**src/rtl/clk_div_prog.sv**
```systemverilog
// ---------------------------------------------------------------------------------------------
// clk_div_prog
//
// Programmable integer clock divider. Derives a slow clock (clk_o) and an optional one-cycle
// rising-edge strobe (tick_o) from clk_i. Both come straight from flops. Any divisor from 2 to
// 2^DivWidth-1 is supported, odd ones included. Start and stop are glitch-free, and the divisor
// is updated through a valid/ready handshake.
//
// Parameters
//   DivWidth    width of the divisor and period counter (2..32)
//   DefaultDiv  divisor loaded at reset (2 .. 2^DivWidth-1, checked at elaboration)
//
// Ports
//   clk_i        system clock
//   rst_ni       asynchronous active-low reset
//   en_i         run request (level)
//   div_i        requested divisor; values below 2 are stored as 2
//   div_valid_i  div_i is valid
//   div_ready_o  a new divisor can be accepted (no divisor pending)
//   clk_o        divided clock; high phase is ceil(div/2) cycles, low phase floor(div/2)
//   tick_o       one-cycle pulse coincident with each rising edge of clk_o
//   active_o     divider is running or draining its final period
//
// Build option
//   CLK_DIV_PROG_TICK_EN  when defined, tick_o is driven by a flop; otherwise it is tied to 0
//                         and no tick flop exists.
// ---------------------------------------------------------------------------------------------
module clk_div_prog #(
  parameter int unsigned DivWidth   = 16,
  parameter int unsigned DefaultDiv = 4
) (
  input  logic                clk_i,
  input  logic                rst_ni,
  input  logic                en_i,
  input  logic [DivWidth-1:0] div_i,
  input  logic                div_valid_i,
  output logic                div_ready_o,
  output logic                clk_o,
  output logic                tick_o,
  output logic                active_o
);

  // -------------------------------------------------------------------------------------------
  // Elaboration-time parameter checks
  // -------------------------------------------------------------------------------------------
  if ((DivWidth < 2) || (DivWidth > 32)) begin : g_bad_width
    $fatal(1, "clk_div_prog: DivWidth must be in 2..32");
  end
  if ((DefaultDiv < 2) || (longint'(DefaultDiv) >= (longint'(1) << DivWidth))) begin : g_bad_def
    $fatal(1, "clk_div_prog: DefaultDiv must be >= 2 and < 2^DivWidth");
  end

  localparam logic [DivWidth-1:0] One    = DivWidth'(1);
  localparam logic [DivWidth-1:0] Two    = DivWidth'(2);
  localparam logic [DivWidth-1:0] DefDiv = DivWidth'(DefaultDiv);

  localparam logic [1:0] StIdle  = 2'd0;
  localparam logic [1:0] StRun   = 2'd1;
  localparam logic [1:0] StDrain = 2'd2;

  // -------------------------------------------------------------------------------------------
  // State
  // -------------------------------------------------------------------------------------------
  logic [1:0]          state_q, state_d;
  logic [DivWidth-1:0] cnt_q, cnt_d;
  logic                clk_q, clk_d;
  logic [DivWidth-1:0] div_q;
  logic [DivWidth-1:0] pend_q;
  logic                pend_vld_q;

  // -------------------------------------------------------------------------------------------
  // Period arithmetic (all DivWidth bits; cnt_q + 1 cannot overflow since cnt_q < div_q)
  // -------------------------------------------------------------------------------------------
  logic [DivWidth-1:0] w_half;
  logic [DivWidth-1:0] w_high;
  logic [DivWidth-1:0] w_last;
  logic [DivWidth-1:0] w_cnt_inc;
  logic                w_wrap;
  logic                w_high_nxt;
  logic                w_accept;
  logic                w_apply;
  logic [DivWidth-1:0] w_div_clamp;

  assign w_half      = div_q >> 1;
  assign w_high      = div_q - w_half;        // ceil(div/2): odd divisors get the longer high
  assign w_last      = div_q - One;
  assign w_cnt_inc   = cnt_q + One;
  assign w_wrap      = (cnt_q == w_last);
  assign w_high_nxt  = (w_cnt_inc < w_high);

  assign w_accept    = div_valid_i & ~pend_vld_q;
  assign w_div_clamp = (div_i < Two) ? Two : div_i;

  // -------------------------------------------------------------------------------------------
  // Next-state logic
  // -------------------------------------------------------------------------------------------
  always_comb begin
    state_d = state_q;
    cnt_d   = cnt_q;
    clk_d   = clk_q;
    w_apply = 1'b0;

    unique case (state_q)
      StIdle: begin
        cnt_d   = '0;
        clk_d   = 1'b0;
        // A divisor pending while idle is taken on the very next edge.
        w_apply = pend_vld_q;
        if (en_i) begin
          state_d = StRun;
          clk_d   = 1'b1;
        end
      end

      StRun: begin
        if (w_wrap) begin
          cnt_d   = '0;
          w_apply = pend_vld_q;
          if (en_i) begin
            clk_d = 1'b1;
          end else begin
            // The low phase has just completed, so stopping here leaves no runt.
            clk_d   = 1'b0;
            state_d = StIdle;
          end
        end else begin
          cnt_d = w_cnt_inc;
          clk_d = w_high_nxt;
          if (!en_i) begin
            state_d = StDrain;
          end
        end
      end

      StDrain: begin
        if (w_wrap) begin
          cnt_d   = '0;
          clk_d   = 1'b0;
          w_apply = pend_vld_q;
          state_d = StIdle;
        end else begin
          cnt_d = w_cnt_inc;
          clk_d = w_high_nxt;
          // Returning to RUN does not disturb the period in progress.
          if (en_i) begin
            state_d = StRun;
          end
        end
      end

      default: begin
        state_d = StIdle;
        cnt_d   = '0;
        clk_d   = 1'b0;
      end
    endcase
  end

  // -------------------------------------------------------------------------------------------
  // Registers
  // -------------------------------------------------------------------------------------------
  always_ff @(posedge clk_i or negedge rst_ni) begin
    if (!rst_ni) begin
      state_q <= StIdle;
      cnt_q   <= '0;
      clk_q   <= 1'b0;
    end else begin
      state_q <= state_d;
      cnt_q   <= cnt_d;
      clk_q   <= clk_d;
    end
  end

  // Divisor handshake. Accept and apply can never coincide: accept needs pend_vld_q low and
  // apply needs it high. A divisor accepted on a wrap edge is therefore held for the next wrap.
  always_ff @(posedge clk_i or negedge rst_ni) begin
    if (!rst_ni) begin
      div_q      <= DefDiv;
      pend_q     <= '0;
      pend_vld_q <= 1'b0;
    end else begin
      if (w_accept) begin
        pend_q     <= w_div_clamp;
        pend_vld_q <= 1'b1;
      end else if (w_apply) begin
        div_q      <= pend_q;
        pend_vld_q <= 1'b0;
      end
    end
  end

`ifdef CLK_DIV_PROG_TICK_EN
  logic tick_q;
  logic w_tick_d;

  // clk_d only rises at the start of a period, so a rising edge marks each tick.
  assign w_tick_d = clk_d & ~clk_q;

  always_ff @(posedge clk_i or negedge rst_ni) begin
    if (!rst_ni) begin
      tick_q <= 1'b0;
    end else begin
      tick_q <= w_tick_d;
    end
  end

  assign tick_o = tick_q;
`else
  assign tick_o = 1'b0;
`endif

  // -------------------------------------------------------------------------------------------
  // Outputs
  // -------------------------------------------------------------------------------------------
  assign clk_o       = clk_q;
  assign active_o    = (state_q != StIdle);
  assign div_ready_o = ~pend_vld_q;

  // -------------------------------------------------------------------------------------------
  // Invariants
  // -------------------------------------------------------------------------------------------
  a_cnt_in_range: assert property (@(posedge clk_i) disable iff (!rst_ni) cnt_q < div_q);
  a_div_min:      assert property (@(posedge clk_i) disable iff (!rst_ni) div_q >= Two);
  a_idle_quiet:   assert property (@(posedge clk_i) disable iff (!rst_ni)
                                   (state_q == StIdle) |-> (!clk_q && (cnt_q == '0)));
  a_state_legal:  assert property (@(posedge clk_i) disable iff (!rst_ni) state_q != 2'd3);
  a_pend_stable:  assert property (@(posedge clk_i) disable iff (!rst_ni)
                                   pend_vld_q |=> (!pend_vld_q || $stable(pend_q)));
`ifdef CLK_DIV_PROG_TICK_EN
  a_tick_high:    assert property (@(posedge clk_i) disable iff (!rst_ni) tick_o |-> clk_o);
`endif

endmodule

```
**config.mk**
```make
export PLATFORM = ihp-sg13g2
export DESIGN_NAME = clk_div_prog
export DESIGN_NICKNAME = d
export VERILOG_FILES = /design/src/rtl/clk_div_prog.sv
export SDC_FILE = /design/constraint.sdc
export NUM_CORES = 1
export LEC_CHECK = 0
export ABC_AREA = 1
export ABC_CLOCK_PERIOD_IN_PS = 4800
export BUFFER_PORTS_ARGS = -buffer_cell sg13g2_buf_1
export CORE_UTILIZATION = 55
export DETAILED_ROUTE_END_ITERATION = 10
export PLACE_DENSITY = 0.8
export SLEW_MARGIN = 25
export SYNTH_ARGS = -nofsm -noshare
export SYNTH_HDL_FRONTEND = slang
export SYNTH_SLANG_ARGS = --single-unit
```
**constraint.sdc**
```tcl
create_clock -name clk_i -period 4.8 [get_ports clk_i]
set_input_delay 0.48 -clock clk_i [delete_from_list [all_inputs] [get_ports clk_i]]
set_output_delay 0.48 -clock clk_i [all_outputs]
set_load 0.005 [all_outputs]
```
**Word level (Yosys, flattened, before mapping)**

Index checks and enable logic that the tools add are counted.

- Reductions and logical operators: 5
- Eq/ne operators: 4
- Magnitude comparators: 2
- Bitwise logic cells: 3
- Add/sub/neg operators: 3
- Mux-type cells: 17

Operators with widths:

| operator | count |
|---|---|
| $mux W16 | 3 |
| $add A16 B1 Y16 const B | 1 |
| $eq A16 B16 Y1 | 1 |
| $lt A16 B16 Y1 | 1 |
| $lt A16 B2 Y1 const B | 1 |
| $sub A16 B1 Y16 const B | 1 |
| $sub A16 B15 Y16 | 1 |
| $mux W2 | 5 |
| $mux W1 | 6 |
| $pmux W2 S3 | 1 |
| $reduce_bool A2 Y1 | 2 |
| $pmux W1 S3 | 1 |
| $eq A2 B1 Y1 const B | 1 |
| $eq A2 B2 Y1 const B | 1 |
| $logic_not A2 Y1 | 1 |
| $ne A2 B2 Y1 const B | 1 |
| $not A1 Y1 | 2 |
| $pmux W1 S2 | 1 |
| $reduce_and A2 Y1 | 1 |
| $reduce_or A2 Y1 | 1 |
| $and A1 B1 Y1 | 1 |

- Logic and storage cells: 40
- Output and inout bits: 4
- Bits of input ports: 20
- Bits in registers: 52

**Longest topological paths before layout**

Gate-level depths: netlist of run 1.

- Depth after elaboration: 6
- Mapped depth: 21
- Gate-level depth less buffers: 21

**Worst setup path after synthesis of run 1**

Ideal clock, no wire load.

- Kind: reg2reg
- Start point: reg div_q[0]
- End point: reg div_q[6]
- Setup time: 0.118 ns
- Stages on the path, launching flop included: 19
- Arrival time: 1.840 ns
- Slack: 2.841 ns
- Clock period less this slack: 1.959 ns
- Data required time: 4.682 ns
- Cells stage by stage: dfrbpq_1 nor2_2 nand3_1 nor2_2 nand2_2 nor2_2 nand4_1 nand3b_1 inv_2 a21oi_1 nand2_1 nand2_2 nor2_2 nand3_1 nand2_2 nand2_2 buf_8 nand2_2 nand2_2

- Word-level cells in the longest chain between the ends: 5

Ends and longest elaborated chain:

| item | RTL line | text |
|---|---|---|
| start: declaration | 67 | `logic [DivWidth-1:0] div_q;` |
| start signal: assignment | 178 | `div_q <= DefDiv;` |
| start signal: assignment | 186 | `div_q <= pend_q;` |
| $sub A16 B1 Y16 | 86 | `assign w_last = div_q - One;` |
| $eq A16 B16 Y1 | 88 | `assign w_wrap = (cnt_q == w_last);` |
| $mux W1 | 116, 136 |  |
| $pmux W1 S2 | 103 | `unique case (state_q)` |
| $reduce_and A2 Y1 (no source line) | n/a |  |

No other way between the ends.
A chain may end at the register's enable or synchronous reset.

**Worst setup path in the final report of run 1**

- Start point: reg div_q[0]
- End point: reg clk_q, in the netlist clk_o

- Word-level cells in the longest chain between the ends: 4
- Elaborated cells between the ends (all ways): 7
- Those cells by class: add/sub: 2; order compare: 1; eq/ne: 1; mux: 3

Ends and longest elaborated chain:

| item | RTL line | text |
|---|---|---|
| $sub A16 B15 Y16 or $sub A16 B1 Y16 (tied branches) | 85, 86 |  |
| $lt A16 B16 Y1 or $eq A16 B16 Y1 (tied branches) | 89, 88 |  |
| $mux W1 (on tied branches) | 136, 116 |  |
| $pmux W1 S3 * | 103 |  |
| net clk_d | 66 | `logic clk_q, clk_d;` |
| end signal: assignment | 170 | `clk_q <= clk_d;` |
| end: declaration | 66 |  |

The timed path passes the listed nets; every way through them passes the cells marked *.

==> results of run 1 <==
[logic make-up (layout without fill, tap and decap cells)]
logic type	count (synthesis)	after routing	share of synthesized area (%)
DFF	52	52	45.1
xor gates and xnor gates	38	38	9.77
buffers and inverters	39	83	4.44
AOI/OAI and AO/OA	23	23	3.95
muxes	14	14	4.50
and+or+nand+nor	213	213	32.1
other	1	1	0.129
[per-layer routing]
layer	vias to the layer above	global-route usage, %	part of all wire (%)
Metal4	0	0	2.8
Metal5	-	0	0
Metal1	1336	-	-
Metal3	29	10.2	42
Metal2	984	16.3	55
[state kept, by name, indices dropped and copies added (netlist names)]
| register | cells |
|---|---|
| clk_o | 1 |
| cnt_q | 16 |
| div_q | 16 |
| pend_q | 16 |
| pend_vld_q | 1 |
| state_q | 2 |
[stage by stage]
step                      setup WS, ns  total power [mW]  hold WS, ns
after floorplan                   2.84              1.19        0.268
after global placement            2.60              1.26        0.278
after detailed placement          2.47              1.28        0.281
after CTS                         2.45              1.44        0.295
after global routing              2.22              1.52        0.311
final                             2.44              1.43        0.292
[power by group through the flow]
stage          Combinational, mW  Clock [mW]  Sequential [mW]
2_1_floorplan              0.345           0            0.846
3_3_place_gp               0.397           0            0.864
3_5_place_dp               0.410           0            0.869
4_1_cts                    0.412       0.168            0.861
5_1_grt                    0.463       0.184            0.874
6_report                   0.409       0.163            0.859
[cell usage after synthesis (2+ instances only)]
library cell	count
a21oi_1	10
a22oi_1	3
buf_1	4
buf_2	3
dfrbpq_1	52
inv_1	30
mux2_1	14
nand2_1	74
nand2_2	25
nand2b_1	11
nand3_1	29
nand3b_1	3
nand4_1	4
nor2_1	39
nor2_2	4
nor2b_1	11
nor3_1	6
nor4_1	3
o21ai_1	8
or2_1	2
xnor2_1	32
xor2_1	6
[final cells by class]
class                      instances  area share [%]
clock buffer                       9            2.18
clock inverter                     4           0.363
inverter                          31            2.84
multi-input combinational        288            47.3
sequential                        52            42.5
tie                                1           0.121
timing repair buffer              39            4.72
[critical path, cell delays in order, from the launching register on]
cell      delay (ns)
dfrbpq_1        0.23
nand2_1         0.16
nor3_1          0.23
nand4_1         0.24
nor3_1          0.28
nand3_1         0.26
nand3b_1        0.22
nand2b_1        0.14
xnor2_1         0.12
nor2_1          0.10
a21oi_1         0.06
nand2_1         0.06
nand2_1         0.05
nand2_1         0.04
nand2_1         0.05
[final timing paths]
path                               start        to  slack (ns)  cells past startpoint
max in group asynchronous         rst_ni     clk_o        3.70                      3
worst max register to register  div_q[0]     clk_o        2.44                     14
min in group asynchronous         rst_ni  div_q[1]        0.53                      1
worst min register to register  div_q[8]  div_q[8]        0.29                      2
worst min-delay path            div_q[8]  div_q[8]        0.29                      2
worst max-delay path            div_q[0]     clk_o        2.44                     14
[layout by cell type, fill, tap and decap left out]
master,count
xor2_1,6
a21oi_1,10
o21ai_1,8
nor4_1,3
nor2_1,39
buf_4,9
nand3_1,29
or2_1,2
xnor2_1,32
tielo,1
nand4_1,4
inv_2,1
nand2b_1,11
buf_1,39
dfrbpq_1,52
a21o_1,1
nor3_1,6
a21oi_2,1
nor3_2,1
mux2_1,14
inv_1,34
nand2_1,74
nor2_2,4
nand2_2,25
and2_1,1
nor2b_1,11
nand3b_1,3
a22oi_1,3
==> results.py, run 1 <==
metrics = {
    "run_status": {
        "status": "completed",
    },
    "die": {
        "die_x_um": 136,
        "rows": 26,
        "io_pins": 24,
        "die_h_um": 136,
        "dieArea_mm2": 0.0186,
        "initial_utilization_pct": 57.0,
        "num_tap_cells": 0,
        "fp.coreArea_mm2": 0.00991,
    },
    "clock_network": {
        "ctsResizeCount": 0,
        "cts_hold_buffers": 0,
        "clk_pin_slew_worst_paths_ns": 0.05,
        "cts_tree": "done",
        "clk_path_buf_depth": 2,
        "clock_latency_ns": 0.24,
        "post-cts-setup-buffer-count": 0,
        "cts_buffers": 9,
        "h-tree-depth": 3,
        "cts_sinks": 52,
        "cts_root_buf": "buf_4",
    },
    "sta": {
        "finClkSkew_ns": 0.00655,
        "rsz0062_at_grt": "false",
        "worst_slew_pin_slew_ns": 0.276,
        "finalSetupTns_ns": 0,
        "fin_crit_sh_pct": 49.2,
        "drv_fanout": 0,
        "max_freq_ghz": 0.424,
        "slew_violations": 0,
        "fin_crit_ns": 2.36,
        "finalSetupViolCount": 0,
        "slew_headroom_pct": 89.0,
        "hold_viol": 0,
    },
    "layout": {
        "fin_nets": 442,
        "nFillCells": 525,
        "area_delta_synth_final_pct": 6.30,
        "stdcell_area_mm2": 0.00600,
        "multi_input_area_mm2": 0.00284,
        "diodes": 0,
        "layoutNonFillerInstCount": 424,
        "fin_util_pct": 60.6,
        "register_area_mm2": 0.00255,
        "drive_gt1_share_pct": 9.67,
    },
    "yosys": {
        "yosysTopAreaCellShare_pct": 45.1,
        "synth_seq_cells": 52,
        "synth_area_leaders": "dfrbpq_1, nand2_1, xnor2_1",
        "syn_nets": 400,
        "yosysWarnings": 1,
        "postSynthAreaPerCell_um2": 14.9,
        "synth_area_mm2": 0.00564,
        "yosys.area.top_type": "dfrbpq_1",
        "synth_cells": 380,
        "yosysSeqAreaShare_pct": 45.1,
        "synth_ff_type": "dfrbpq_1",
        "yosysUniqueCellTypes": 29,
    },
    "route": {
        "wire_per_inst_um": 19.0,
        "wl_metal3_um": 3420,
        "drt-initial-drc-count": 78,
        "postRouteWirelength_um": 8050,
        "drt_pass1_iterations": 4,
        "route.metal4.wl_um": 228,
        "vias": 2349,
        "wirelength_metal2_um": 4400,
        "via_per_inst": 5.54,
        "detail-route-antenna-nets": 0,
        "drc": 0,
    },
    "global_route": {
        "grt_pass1_vias": 2430,
        "overflow": 0,
        "grt_max_degree": 9,
        "grt_first_pass_wirelength_um": 13500,
        "grt_antenna_before_repair": 0,
        "grt_usage_pct": 6.44,
    },
    "place": {
        "io_buffer_count": 22,
        "dpl_cell_area_mm2": 0.00585,
        "dp_hpwl_um": 6580,
        "place_inst": 411,
        "routabilityCongestion": 0.512,
    },
    "pwr": {
        "power_leakage_nw": 271,
        "powerDensity_mw_per_mm2": 238,
        "max-vdd-ir-drop_v": 0.00293,
        "pwr-share-clk_pct": 11.4,
        "combPwrFrac_pct": 28.6,
        "seq_power_share_pct": 60.1,
        "p_int_mw": 1.05,
        "swShare_pct": 26.6,
        "p_sw_mw": 0.381,
    },
    "worst_setup_path": {
        "arrival_ns": 2.48,
        "path_max_fanout": 5,
        "path_class": "flip-flop to flip-flop",
        "endpoint_kind": "flip-flop",
        "cp-start-kind": "flip-flop",
        "worstPathRequired_ns": 4.92,
    },
    "job": {
        "max_cap_viol_count": 0,
    },
    "min_path": {
        "worst_hold_path_type": "flip-flop to flip-flop",
    },
}
No activity file was read; power rests on OpenSTA's default activity.
==> run 2, diff against run 1 <==
Settings changed: ABC_AREA 1 to 0, ABC_CLOCK_PERIOD_IN_PS 4800 to 2000, PLACE_DENSITY 0.8 to 0.81.
Clock period 4.8 ns to 2 ns, I/O delays scaled along.
==> run 2 against run 1 <==
Die area grew 18%. Design area is 20% higher. Register-to-register slack worse by 2.4 ns. Combinational power increased to 3.3 times the previous value. Synthesized cell count up 20%. Maximum frequency grew 20%. Total power rose to 2.7 times the previous value. Global-route usage grew 0.94 points. First-iteration DRC count increased to 3.7 times the previous value. Clock skew up 0.0019 ns. Critical endpoint is now div_q[5]. Largest power group unchanged.
==> results.py, run 2 <==
metrics = {
    "die": {
        "io_pins": 24,
        "die_x_um": 148,
        "fp.coreArea_mm2": 0.0123,
        "die_h_um": 148,
        "initial_utilization_pct": 56.9,
        "rows": 29,
        "dieArea_mm2": 0.0219,
        "num_tap_cells": 0,
    },
    "place": {
        "dp_hpwl_um": 9060,
        "dp_slack_ns": 0.0233,
        "routabilityCongestion": 0.495,
        "io_buffer_count": 22,
    },
    "sta": {
        "setup_ws_ns": 0.0363,
        "max_freq_ghz": 0.509,
        "finalSetupTns_ns": 0,
        "finClkSkew_ns": 0.00844,
        "fin_crit_sh_pct": 98.2,
        "drv_fanout": 0,
        "finalSetupViolCount": 0,
        "fin_crit_ns": 1.96,
        "hold_viol": 0,
        "worst_hold_slack_ns": 0.104,
        "worst_slew_pin_slew_ns": 0.346,
        "slew_violations": 0,
        "slew_headroom_pct": 86.2,
    },
    "route": {
        "drc": 0,
        "detail-route-antenna-nets": 0,
        "drt-initial-drc-count": 285,
        "wire_per_inst_um": 22.8,
        "via_per_inst": 6.57,
        "drt_pass1_iterations": 4,
        "route.metal4.wl_um": 594,
        "wl_metal3_um": 4740,
        "postRouteWirelength_um": 11500,
        "vias": 3305,
        "wirelength_metal2_um": 6120,
    },
    "layout": {
        "diodes": 0,
        "reg.largest.list": "cnt_q x16, div_q x16, pend_q x16",
        "most-common-layout-cells": "buf_1, dfrbpq_1, inv_1",
        "drive_gt1_share_pct": 10.5,
        "nFillCells": 653,
        "area_delta_synth_final_pct": 2.41,
        "final_common_cell": "buf_1",
        "fin_nets": 521,
    },
    "global_route": {
        "overflow": 0,
        "grt_first_pass_wirelength_um": 18800,
        "grt_antenna_before_repair": 0,
        "grt_pass1_vias": 3113,
        "grt_max_degree": 9,
        "grt_usage_pct": 7.39,
    },
    "pwr": {
        "swShare_pct": 29.2,
        "pwr-share-clk_pct": 10.2,
        "p_int_mw": 2.73,
        "combPwrFrac_pct": 35.2,
        "total_power_mw": 3.85,
        "powerDensity_mw_per_mm2": 536,
        "p_sw_mw": 1.12,
        "max-vdd-ir-drop_v": 0.0148,
        "seq_power_share_pct": 54.6,
        "power_leakage_nw": 358,
    },
    "clock_network": {
        "cts_root_buf": "buf_4",
        "clock_latency_ns": 0.24,
        "clk_path_buf_depth": 2,
        "cts_tree": "done",
        "h-tree-depth": 3,
        "cts_sinks": 52,
        "cts_hold_buffers": 0,
        "cts_buffers": 9,
        "clk_pin_slew_worst_paths_ns": 0.05,
    },
    "worst_setup_path": {
        "cp-start-kind": "flip-flop",
        "reg2reg_slack_ns": 0.04,
        "arrival_ns": 2.08,
        "path_class": "flip-flop to flip-flop",
        "worstPathRequired_ns": 2.11,
        "endpoint_kind": "flip-flop",
        "path_max_fanout": 8,
    },
    "yosys": {
        "postSynthAreaPerCell_um2": 15.4,
        "yosysSeqAreaShare_pct": 36.3,
        "synth_most_common_cell": "dfrbpq_1",
        "yosysTopAreaCellShare_pct": 36.3,
        "synth_area_mm2": 0.00701,
        "synth_area_leaders": "dfrbpq_1, xnor2_1, mux2_1",
        "yosys-top-cells-count": "dfrbpq_1, nand2_1, nor2_1, inv_1, xnor2_1",
        "syn_nets": 475,
        "yosysWarnings": 1,
        "yosys.area.top_type": "dfrbpq_1",
        "synth_cells": 455,
        "yosysUniqueCellTypes": 40,
        "synth_seq_cells": 52,
        "synth_ff_type": "dfrbpq_1",
    },
    "run_status": {
        "status": "completed",
    },
    "min_path": {
        "worst_hold_path_type": "input pin to flip-flop",
    },
    "job": {
        "max_cap_viol_count": 0,
    },
}
## run 2: area by class of cell
type	instances	area, µm²	share of cell area, %
multi-input combinational	326	3680	51.2
sequential	52	2560	35.6
timing repair buffer	80	617	8.59
inverter	31	171	2.38
clock buffer	9	131	1.82
clock inverter	4	21.8	0.303
tie	1	7.26	0.101
## run 2: final timing paths
kind                           start         end  depth (start not counted)
hold / removal                  en_i  state_q[1]                          2
hold reg to reg            pend_q[1]   pend_q[1]                          2
setup / recovery            div_q[4]    div_q[5]                         12
setup reg to reg            div_q[4]    div_q[5]                         12
min in group asynchronous     rst_ni    cnt_q[3]                          1
max in group asynchronous     rst_ni  state_q[0]                          3
## run 2: cells by family after synthesis
group,share of synthesized area (%)
other,0.104
AND/OR/NAND/NOR,25.7
XOR/XNOR,6.83
buffers and inverters,11.1
multiplexers,9.21
flip-flops,36.3
AO/OA/AOI/OAI,10.7
## run 2: per-layer routing
layer	up-vias	GRT usage [%]	share of wire [%]
Metal1	1708	-	-
Metal2	1472	20.0	53
Metal3	125	10.5	41
Metal4	0	0.169	5.2
Metal5	-	0	0
## run 2: what timing repair did
action / 4_1_cts / 5_1_grt
endpoints found under the hold margin: 0 / 0
setup buffers: 1 / 9
endpoints found under the setup margin: 4 / 27
pin swaps: 1 / 3
resized for setup: 0 / 7
## run 2: power by group through the flow
stage	logic (mW)	registers [mW]	clock network [mW]
global placement	1.27	2.10	0
detailed placement	1.32	2.12	0
global route	1.49	2.15	0.441
CTS	1.33	2.10	0.403
finish	1.36	2.10	0.391
floorplan	1.35	1.98	0
## run 2: critical path, stage by stage, from the launching register on
cell and delay (ns):
dfrbpq_1 0.22, or4_1 0.24, nor4_2 0.12, buf_2 0.13, nand2_2 0.06, xnor2_1 0.11, nor4_2 0.18, nand3_1 0.15
buf_4 0.12, nor3_2 0.07, or2_2 0.13, buf_4 0.13, mux2_2 0.18
## run 2: metrics by stage
step                      util [%]  area (µm²)  instances
after floorplan                  -        7010        455
after global placement        56.2        6920        480
after detailed placement      56.2        6920        480
after CTS                     57.5        7090        494
after global routing          58.3        7180        503
final                         58.3        7180        503
